<file path="config.mk">
export PLATFORM = asap7
export DESIGN_NAME = mem_port_arbiter
export DESIGN_NICKNAME = d
export VERILOG_FILES = /design/src/rtl/mem_arb_pkg.sv /design/src/rtl/mem_port_arbiter.sv
export SDC_FILE = /design/constraint.sdc
export NUM_CORES = 1
export LEC_CHECK = 0
export BUFFER_PORTS_ARGS = -buffer_cell BUFx4_ASAP7_75t_R
export CORE_ASPECT_RATIO = 0.6
export CORE_MARGIN = 0.75
export CORE_UTILIZATION = 34
export CORNER = BC
export CTS_CLUSTER_DIAMETER = 15
export CTS_CLUSTER_SIZE = 24
export DETAILED_ROUTE_END_ITERATION = 7
export GPL_ROUTABILITY_DRIVEN = 0
export PLACE_DENSITY_LB_ADDON = 0.2
export SYNTH_ARGS = -nofsm -noshare
export SYNTH_HDL_FRONTEND = slang
export SYNTH_SLANG_ARGS = --single-unit
</file>
<file path="constraint.sdc">
# times in ps, capacitances in fF
create_clock -name clk -period 350 [get_ports clk]
set_input_delay 35 -clock clk [delete_from_list [all_inputs] [get_ports clk]]
set_output_delay 35 -clock clk [all_outputs]
set_load 2 [all_outputs]
</file>
<file path="src/rtl/mem_arb_pkg.sv">
// rtl/mem_arb_pkg.sv - shared types and defaults for the memory port arbiter
package mem_arb_pkg;

  typedef enum logic [1:0] {
    IDLE,
    ACCESS,
    RESP
  } state_t;

  typedef enum logic {
    OWN_FETCH,
    OWN_DATA
  } owner_t;

  localparam int DEF_LATENCY    = 3;
  localparam int DEF_STARVE_MAX = 4;

endpackage

</file>
<file path="src/rtl/mem_port_arbiter.sv">
// rtl/mem_port_arbiter.sv - single-port memory arbiter between fetch and data requesters
module mem_port_arbiter
  import mem_arb_pkg::*;
#(
  parameter int LATENCY    = DEF_LATENCY,
  parameter int STARVE_MAX = DEF_STARVE_MAX
) (
  input  logic        clk,
  input  logic        rst_n,
  input  logic        if_req,
  input  logic [31:0] if_addr,
  output logic        if_ack,
  output logic [31:0] if_rdata,
  input  logic        d_req,
  input  logic        d_we,
  input  logic [31:0] d_addr,
  input  logic [31:0] d_wdata,
  input  logic [3:0]  d_be,
  output logic        d_ack,
  output logic [31:0] d_rdata,
  output logic        mem_en,
  output logic        mem_we,
  output logic [31:0] mem_addr,
  output logic [31:0] mem_wdata,
  output logic [3:0]  mem_be,
  input  logic [31:0] mem_rdata,
  output logic        busy
);

  state_t      state, state_n;
  owner_t      owner;
  logic [31:0] addr_q, wdata_q;
  logic [3:0]  be_q;
  logic        we_q;
  logic [2:0]  lat_cnt;
  logic [2:0]  starve_cnt;
  logic        grant_data, grant_fetch, fetch_abort, starved;

  assign starved = (starve_cnt == 3'(STARVE_MAX));

  // Data normally wins; fetch only takes priority once it has been starved.
  always_comb begin
    grant_data  = 1'b0;
    grant_fetch = 1'b0;
    if (d_req && !(if_req && starved))
      grant_data = 1'b1;
    else if (if_req)
      grant_fetch = 1'b1;
  end

  // A fetch is dropped if the requester withdraws or redirects mid-access.
  assign fetch_abort = (owner == OWN_FETCH) && (!if_req || (if_addr != addr_q));

  always_ff @(posedge clk or negedge rst_n) begin
    if (!rst_n)
      state <= IDLE;
    else
      state <= state_n;
  end

  always_comb begin
    state_n   = state;
    busy      = 1'b0;
    mem_en    = 1'b0;
    mem_we    = 1'b0;
    mem_addr  = '0;
    mem_wdata = '0;
    mem_be    = '0;
    if_ack    = 1'b0;
    if_rdata  = '0;
    d_ack     = 1'b0;
    d_rdata   = '0;
    case (state)
      IDLE: begin
        if (grant_data || grant_fetch)
          state_n = ACCESS;
      end
      ACCESS: begin
        busy      = 1'b1;
        mem_en    = 1'b1;
        mem_we    = we_q;
        mem_addr  = addr_q;
        mem_wdata = wdata_q;
        mem_be    = be_q;
        if (fetch_abort)
          state_n = IDLE;
        else if (lat_cnt == 3'(LATENCY - 1))
          state_n = RESP;
      end
      RESP: begin
        busy    = 1'b1;
        state_n = IDLE;
        if (owner == OWN_FETCH) begin
          if_ack   = 1'b1;
          if_rdata = mem_rdata;
        end else begin
          d_ack   = 1'b1;
          d_rdata = we_q ? 32'h0 : mem_rdata;
        end
      end
      default: state_n = IDLE;
    endcase
  end

  always_ff @(posedge clk or negedge rst_n) begin
    if (!rst_n) begin
      owner      <= OWN_FETCH;
      addr_q     <= '0;
      wdata_q    <= '0;
      be_q       <= '0;
      we_q       <= 1'b0;
      lat_cnt    <= '0;
      starve_cnt <= '0;
    end else if (state == IDLE) begin
      lat_cnt <= '0;
      if (grant_data) begin
        owner   <= OWN_DATA;
        addr_q  <= d_addr;
        wdata_q <= d_wdata;
        be_q    <= d_be;
        we_q    <= d_we;
        if (!if_req)
          starve_cnt <= '0;
        else if (!starved)
          starve_cnt <= starve_cnt + 3'd1;
      end else if (grant_fetch) begin
        owner      <= OWN_FETCH;
        addr_q     <= if_addr;
        wdata_q    <= '0;
        be_q       <= 4'hF;
        we_q       <= 1'b0;
        starve_cnt <= '0;
      end
    end else if (state == ACCESS) begin
      lat_cnt <= lat_cnt + 3'd1;
    end
  end

endmodule
</file>
==> impl_metrics.ini, run 1 <==
[run_status]
outcome = finished with violations
violations = hold timing

[synthesis]
synthFlopType = DFFASRHQNx1
synth_xor_area_share_pct = 3.37
synth_comb_area_leader = simple AND/OR/NAND/NOR gates
synth.area.top_cells = DFFASRHQNx1 (39%), AND3x1 (9.0%), NAND2x1 (5.6%)
synthAdderAreaFrac_pct = 0
syn_inst = 586
synth_cell_types = 29
synth_top_cell_by_area = DFFASRHQNx1
synth_compound_area_share_pct = 20.4
post_synth_most_frequent_cells = INVx1 (80), AND3x1 (78), DFFASRHQNx1 (78)
synthSimpleGateAreaFrac_pct = 28.0
synth_top_area_share_pct = 38.8
yosys_register_bits = 78
postSynth.asyncResetShare_pct = 100
ys_seq_area_share_pct = 38.8
yosysWarnings = 1
synth_area_um2 = 76.2
synth_most_common_cell = INVx1
syn_avg_cell_area_um2 = 0.130

[flow_run]
cap_violations = 0

[routing]
drt-m2-wl_um = 987
ant_nets = 0
dr.first_iter.drc_count = 165
wl_mm = 2.41
dr.pass1.iters = 4
wl_per_cell_um = 2.35
drc_errors = 0
routed-wl-m4_um = 350
via_count = 7332
wl_m3_um = 944
via_per_inst = 7.15

[critical_path]
critical_path_arrival_ps = 267
startpoint = state[1]$_DFFE_PN0P_
reg2reg_from = starve_cnt[0]$_DFFE_PN0P_
endpoint_kind = output port
r2r_cells = 6
regToRegSetupSlack_ps = 101
start_kind = flop
crit_fanout = 33
r2r_end = addr_q[3]$_DFFE_PN0P_
path_class = reg2out
required_ps = 315

[clock_network]
cts_tree = done
numCtsBuffers = 9
clockBufferDepth = 2
numClockSinks = 78
clk_latency_ps = 50
cts.clk_slew.worst_paths_ps = 20
cts-htree-levels = 3
post-cts-setup-buffer-count = 0
root_buffer = BUFx4

[floorplanning]
dieWidth_um = 20.8
ios = 274
die-area_um2 = 273
die_h_um = 13.1
core-area_um2 = 219
initial_core_util_pct = 34.9
rows = 42

[sta]
worstMarginPinSlew_ps = 263
min_period_ps = 302
layout_worst_path_cycle_share_pct = 86.2
fmax_ghz = 3.32
setup_viol = 0
fin_setup_tns_ps = 0
worst_clock_skew_ps = 3.19
rsz0062_at_grt = no
holdWs_ps = -2.50
slew_violations = 0
finalHoldViolations = 3
slew_headroom_pct = 17.7

[placed_design]
portBuffers = 273
place_hpwl_mm = 1.82

[grt]
grt_util_all_layers_pct = 10.4
grt_pass1_wl_mm = 3.50
grt_pass1_vias = 6272
grt_max_degree = 79
grt-ovfl-total = 0

[finish]
regArea_um2 = 29.6
nFillCells = 1245
antenna_cells = 0
drive_above_1_share_pct = 46.3
multiInputGateArea_um2 = 39.5
layout.nets = 1073
area_delta_synth_final_pct = 45.6

[power_and_ir_drop]
max-vdd-ir-drop_mv = 6.44
leakagePower_uw = 0.0636
p_per_area_nw_per_um2 = 20900
finalPower_uw = 2320

[worst_hold_path]
hold_path_class = in2async
==> kinds of logic (layout without fill, tap and decap cells) <==
logic type | count (synthesis) | after routing
AO/OA/AOI/OAI | 131 | 131
XOR/XNOR | 16 | 16
AND/OR/NAND/NOR | 235 | 235
flip-flops | 78 | 78
other | 1 | 78
buffers and inverters | 125 | 403
==> routing by layer <==
metal  track usage, %  up-vias
M6                  0        2
M5               2.85        2
M1                  -     2644
M7                  0        -
M2               26.9     3920
M3               16.6      620
M4               5.25      144
==> report_power, final <==
part / switching, µW / total, µW / internal [µW]
clock network: 135 / 239 / 104
registers: 189 / 769 / 579
logic: 619 / 1310 / 694
==> registers in the layout, summed over array words and instances, names as in the netlist <==
register,flops
starve_cnt,3
state,2
lat_cnt,3
we_q,1
owner,1
addr_q,32
wdata_q,32
be_q,4
==> critical path, cell delays in order (launching register included) <==
cell and delay [ps]:
DFFASRHQNx1 57, INVx1 23, AND3x1 77, AND2x2 30
BUFx4 19
==> worst max path at each step <==
stage	to	slack, ps	cells past startpoint
2_1_floorplan	mem_addr[10]	158	4
3_3_place_gp	if_rdata[7]	109	4
3_5_place_dp	if_rdata[12]	105	4
4_1_cts	if_rdata[12]	48	4
5_1_grt	if_rdata[19]	37	4
6_report	if_rdata[22]	48	4
==> area by class of cell <==
class / instances / share of cell area (%)
clock buffers: 11 / 1.20
clock inverters: 5 / 0.604
inverters: 80 / 3.15
multi-input cells: 382 / 35.5
flip-flops and latches: 78 / 26.6
well taps: 84 / 2.21
tie cells: 78 / 3.07
repair buffers: 307 / 27.6
==> metrics by stage <==
step / worst slack [ps] / cells / hold WS [ps] / area (µm²) / utilization, %
final: 48.4 / 1025 / -2.50 / 111 / 50.8
after global routing: 36.9 / 1025 / 0.134 / 111 / 50.8
after CTS: 48.4 / 1003 / 0.377 / 109 / 50.0
after detailed placement: 105 / 983 / 41.6 / 107 / 49.0
after global placement: 109 / 983 / 41.8 / 107 / 49.0
after floorplan: 158 / 663 / 18.1 / 79.6 / -
==> layout by cell type, fill, tap and decap left out, types with 5 or more instances in the layout <==
cell type,instances
AND2x2,34
AND3x1,78
AND4x1,16
AND5x1,7
AO21x1,7
AO32x1,35
AOI21x1,32
AOI22x1,5
BUFx2,26
BUFx3,5
BUFx4,282
DFFASRHQNx1,78
INVx1,80
NAND2x1,49
NOR2x1,36
OA211x2,36
OA21x2,5
OA22x2,6
OR2x2,11
TIEHIx1,78
XOR2x2,16
==> what timing repair did <==
| item | 4_1_cts | 5_1_grt |
|---|---|---|
| hold endpoints to repair | 4 | 22 |
| resized for setup | 0 | 0 |
| hold buffers | 4 | 22 |
Note: power is estimated with default switching activity, not from simulation.
==> inputs of run 2 (changes only) <==
- CORE_UTILIZATION: 34 -> 45
- clock period: 350 -> 389 ps (I/O delays scaled with it)
==> run 2 against run 1 <==
Effect of this change:
- the flow now finishes without violations
- non-clock buffer count shrank 27
- cell area fell by 2.4%
- combinational power decreased by 9.9%
- sequential cell count stayed put
- count of clock-buffer cells in the layout did not move
- sequential power down 10%
- critical path depth rose by 2
- die area down 22%
- final cell count decreased by 3.7%
- wire length down 7.0%
- total power down 11%
- clock skew is 0.15 ps higher
- critical path type unchanged
- critical endpoint is now mem_addr[29]
==> impl_metrics.ini, run 2 (same netlist as run 1, synthesis figures left out) <==
[run_status]
outcome = complete, no violations

[clock_network]
cts-htree-levels = 3
cts.clk_slew.worst_paths_ps = 19
numClockSinks = 78
numCtsBuffers = 9
root_buffer = BUFx4
clockBufferDepth = 2
holdBufCountCts = 0
cts_tree = done
clk_latency_ps = 48
post-cts-setup-buffer-count = 0
postCtsResizedCells = 0

[routing]
via_count = 7112
wl_per_cell_um = 2.27
drc_errors = 0
dr.first_iter.drc_count = 160
wl_mm = 2.24
ant_nets = 0
dr.pass1.iters = 3
via_per_inst = 7.21

[critical_path]
r2r_end = addr_q[29]$_DFFE_PN0P_
regToRegSetupSlack_ps = 125
required_ps = 350
path_class = reg2out
crit_fanout = 41
endpoint_kind = output port
r2r_cells = 4
start_kind = flop
critical_path_arrival_ps = 285
reg2reg_from = state[0]$_DFFE_PN0P_

[sta]
min_period_ps = 324
fmax_ghz = 3.08
layout_worst_path_cycle_share_pct = 83.4
slew_violations = 0
worstMarginPinSlew_ps = 190
rsz0062_at_grt = no
fin_setup_tns_ps = 0
setup_viol = 0
holdWs_ps = 5.95
finalHoldViolations = 0
slew_headroom_pct = 40.6
worst_clock_skew_ps = 3.34

[placed_design]
place_hpwl_mm = 1.71
portBuffers = 273

[power_and_ir_drop]
p_per_area_nw_per_um2 = 19100
pwr-share-comb_pct = 57.1
internal_power_uw = 1230
max-vdd-ir-drop_mv = 4.19
clockPowerShare_pct = 9.5
power_frac_seq_pct = 33.4
switching_share_pct = 40.5
leakagePower_uw = 0.0622
power.switching_uw = 835

[finish]
mostFrequentLayoutCell = BUFx4
layout.nets = 1046
antenna_cells = 0
area_delta_synth_final_pct = 42.1
drive_above_1_share_pct = 44.7
layout_common_cells = BUFx4 (282), INVx1 (80), AND3x1 (78), DFFASRHQNx1 (78), TIEHIx1 (78)
nFillCells = 897
reg_top3 = addr_q (32), wdata_q (32), be_q (4)

[worst_hold_path]
holdPathEnd = be_q[2]$_DFFE_PN0P_
hold_path_class = in2reg
whs_path_depth = 3
hp-start = d_be[2]

[grt]
grt_pass1_vias = 6569
grt_max_degree = 79
grt-ovfl-total = 0
grt_util_all_layers_pct = 12.7
grt_pass1_wl_mm = 3.46

[floorplanning]
dieWidth_um = 18.3
initial_core_util_pct = 45.4
die_h_um = 11.6
die-area_um2 = 212
ios = 274
core-area_um2 = 168
rows = 37

[flow_run]
cap_violations = 0
## run 2: layout make-up
cell class                      count  area (µm²)  area share [%]
Inverter                           80        3.50            3.23
Tap cell                           74        2.16            1.99
Clock inverter                      4       0.365           0.336
Sequential cell                    78        29.6            27.3
Multi-Input combinational cell    382        39.5            36.4
Tie cell                           78        3.41            3.15
Timing Repair Buffer              280        28.6            26.4
Clock buffer                       11        1.22            1.13
## run 2: metrics by stage
step	total power [µW]	std cells	util (%)	area, µm²	setup WS (ps)
CTS	2060	987	64.6	108	92.1
floorplan	1460	663	-	79.6	193
detailed placement	1870	972	63.6	107	144
global placement	1850	972	63.6	107	147
global route	2130	987	64.6	108	65.1
finish	2060	987	64.6	108	64.6
## run 2: worst max path at each step
stage | from | to | slack, ps | cells after the start
floorplan | state[0]$_DFFE_PN0P_ | mem_addr[10] | 193 | 4
global placement | state[0]$_DFFE_PN0P_ | addr_q[28]$_DFFE_PN0P_ | 147 | 4
detailed placement | state[0]$_DFFE_PN0P_ | addr_q[29]$_DFFE_PN0P_ | 144 | 4
CTS | state[1]$_DFFE_PN0P_ | d_rdata[0] | 92 | 4
global route | state[0]$_DFFE_PN0P_ | mem_addr[29] | 65 | 6
finish | state[0]$_DFFE_PN0P_ | mem_addr[29] | 65 | 6
## run 2: routing by layer
layer	wire length (µm)	share of wire (%)	global-route usage, %
M5	112	5.0	3.54
M4	335	15	6.70
M7	0	0	0
M2	823	37	29.8
M6	0	0	0
M3	970	43	22.9
## run 2: power by group through the flow
stage	clock [µW]	combinational (µW)	sequential, µW
2_1_floorplan	0	800	662
3_3_place_gp	0	1160	693
3_5_place_dp	0	1170	698
4_1_cts	198	1170	688
5_1_grt	207	1220	701
6_report	196	1180	690
## run 2: worst max-delay path, cell delays in order, from the launching register on
cell and delay, ps:
DFFASRHQNx1 56, INVx1 9, BUFx3 31, NAND2x1 23
BUFx6f 26, NOR2x1 17, BUFx4 24
==> inputs of run 3 (changes only) <==
- ABC_AREA: not set -> 1
- clock period: 389 -> 310 ps (I/O delays scaled with it)
==> run 3 against run 2 <==
Effect of this change:
- non-clock buffer count rose by 42
- clock skew down 0.17 ps
- sequential share of layout area shrank 0.27 points
- critical path type unchanged
- sequential power up 6.2%
- sequential cell count is the same
- cell area is 1.0% higher
- critical path depth down 2
- count of clock-buffer cells in the layout fell by 1
- first-iteration DRC count up 41%
- largest cell class unchanged
- worst setup slack lost 44 ps
- via count shrank 2.7%
- die area down 0.84%
==> impl_metrics.ini, run 3 <==
[routing]
wl_mm = 2.11
wl_per_cell_um = 2.10
dr.first_iter.drc_count = 225
via_per_inst = 6.88
top_layer_used = M5
via_count = 6921
dr.pass1.iters = 4
ant_nets = 0
drt-m2-wl_um = 757
wl_m3_um = 959
drc_errors = 0
routed-wl-m4_um = 308

[sta]
fmax_ghz = 3.46
min_period_ps = 289
worstMarginPinSlew_ps = 184
slew_violations = 0
slew_headroom_pct = 42.6
setup_viol = 0
layout_worst_path_cycle_share_pct = 93.2
finalHoldViolations = 0
worst_clock_skew_ps = 3.16
rsz0062_at_grt = no
fin_setup_tns_ps = 0

[synthesis]
post_synth_most_frequent_cells = AND3x1 (140), INVx1 (80), DFFASRHQNx1 (78)
ys_seq_area_share_pct = 39.2
yosysWarnings = 1
syn_avg_cell_area_um2 = 0.133
synth_top_area_share_pct = 39.2
synthFlopType = DFFASRHQNx1
synth_cell_types = 29
synth_area_um2 = 75.5
synth_most_common_cell = AND3x1
syn_inst = 569
synth_top_cell_by_area = DFFASRHQNx1
postSynth.asyncResetShare_pct = 100
yosys_register_bits = 78
synth.area.top_cells = DFFASRHQNx1 (39%), AND3x1 (16%), OA21x2 (8.7%)

[grt]
grt_util_all_layers_pct = 11.8
grt-ovfl-total = 0
grt_pass1_vias = 6448
grt_pass1_wl_mm = 3.23
grt_max_degree = 79

[critical_path]
path_class = reg2out
start_kind = flop
crit_fanout = 65
r2r_cells = 7
endpoint_kind = output port
required_ps = 279
critical_path_arrival_ps = 258

[clock_network]
numClockSinks = 78
cts_tree = done
cts-htree-levels = 3
postCtsResizedCells = 0
clockBufferDepth = 2
clk_latency_ps = 49
numCtsBuffers = 9
root_buffer = BUFx4
cts.clk_slew.worst_paths_ps = 22

[placed_design]
place_hpwl_mm = 1.54
portBuffers = 273
place_inst = 952

[floorplanning]
die-area_um2 = 210
core-area_um2 = 162
dieWidth_um = 18.2
ios = 274
die_h_um = 11.5
rows = 36
initial_core_util_pct = 46.6

[power_and_ir_drop]
max-vdd-ir-drop_mv = 6.49
p_per_area_nw_per_um2 = 23000
leakagePower_uw = 0.0634

[run_status]
outcome = complete, no violations

[finish]
reg_top3 = addr_q (32), wdata_q (32), be_q (4)
drive_above_1_share_pct = 50.9
antenna_cells = 0
mostFrequentLayoutCell = BUFx4
final_cells = 1006
area_delta_synth_final_pct = 44.9
layout.nets = 1066
layout_common_cells = BUFx4 (282), AND3x1 (140), INVx1 (80)

[worst_hold_path]
hold_path_class = in2async

[flow_run]
cap_violations = 0
==> run 3: changes by cell type in the layout (fill, tap and decap cells not counted), moves of 16 or more <==
cell and change:
XNOR2x2 +16, AO21x2 +31, AO32x1 -35, OA211x2 -36, NAND2x1 -41, AND2x2 -33
AO22x1 +29, AND3x1 +62, OA21x2 +59, BUFx2 +37, AND4x1 -16, AOI21x1 -31
==> run 3: power by group <==
part           internal [µW]  total (µW)  leakage, µW  switching [µW]
clock network           97.0         247      0.00124             150
registers                622         733      0.00880             111
logic                    845        1540       0.0534             696
total                   1560        2520       0.0634             957
==> run 3: cell type report <==
type                       instances  area (µm²)
timing repair buffer             322        31.7
tie                               78        3.41
tap                               72        2.10
fill                             818        52.8
inverter                          83        3.78
sequential                        78        29.6
multi-input combinational        357        37.3
clock buffer                      10        1.09
clock inverter                     6       0.539
==> run 3: cell families after synthesis <==
logic type / share of synthesized area (%)
buffers and inverters: 11.4
XOR/XNOR: 7.01
other: 0.0579
AO/OA/AOI/OAI: 20.9
AND/OR/NAND/NOR: 21.4
flip-flops: 39.2
==> run 3: metal layers <==
layer,up-vias,global-route usage (%)
M6,0,0
M1,2546,-
M7,-,0
M3,621,22.3
M4,137,4.66
M5,0,3.13
M2,3617,28.1
==> run 3: metrics by stage <==
stage / setup slack [ps] / power [µW] / hold slack, ps / utilization, % / area, µm²
6_report: 21.1 / 2520 / 0.996 / 67.5 / 109
5_1_grt: 16.7 / 2600 / 6.02 / 67.5 / 109
4_1_cts: 28.0 / 2520 / 6.37 / 67.4 / 109
3_5_place_dp: 71.9 / 2260 / 41.0 / 64.8 / 105
3_3_place_gp: 74.1 / 2250 / 40.7 / 64.8 / 105
2_1_floorplan: 129 / 1870 / 14.1 / - / 78.9
==> run 3: critical path, stage by stage, from the launching register on <==
cell	delay, ps
DFFASRHQNx1	62
INVx1	18
BUFx3	53
AND3x1	33
BUFx4	20
==> run 3: worst paths after layout <==
| check | from | slack (ps) | to |
|---|---|---|---|
| min in group clk | d_wdata[11] | 8 | wdata_q[11]$_DFFE_PN0P_ |
| worst max register to register | state[1]$_DFFE_PN0P_ | 67 | addr_q[30]$_DFFE_PN0P_ |
| worst min register to register | be_q[3]$_DFFE_PN0P_ | 41 | be_q[3]$_DFFE_PN0P_ |
| worst min-delay path | rst_n | 1 | addr_q[17]$_DFFE_PN0P_ |
| worst max-delay path | state[0]$_DFFE_PN0P_ | 21 | mem_addr[30] |
| max in group asynchronous | rst_n | 251 | wdata_q[31]$_DFFE_PN0P_ |
==> run 3: repair_timing <==
action	4_1_cts	5_1_grt
setup buffers	0	0
hold buffers	37	1
hold endpoints to repair	37	3
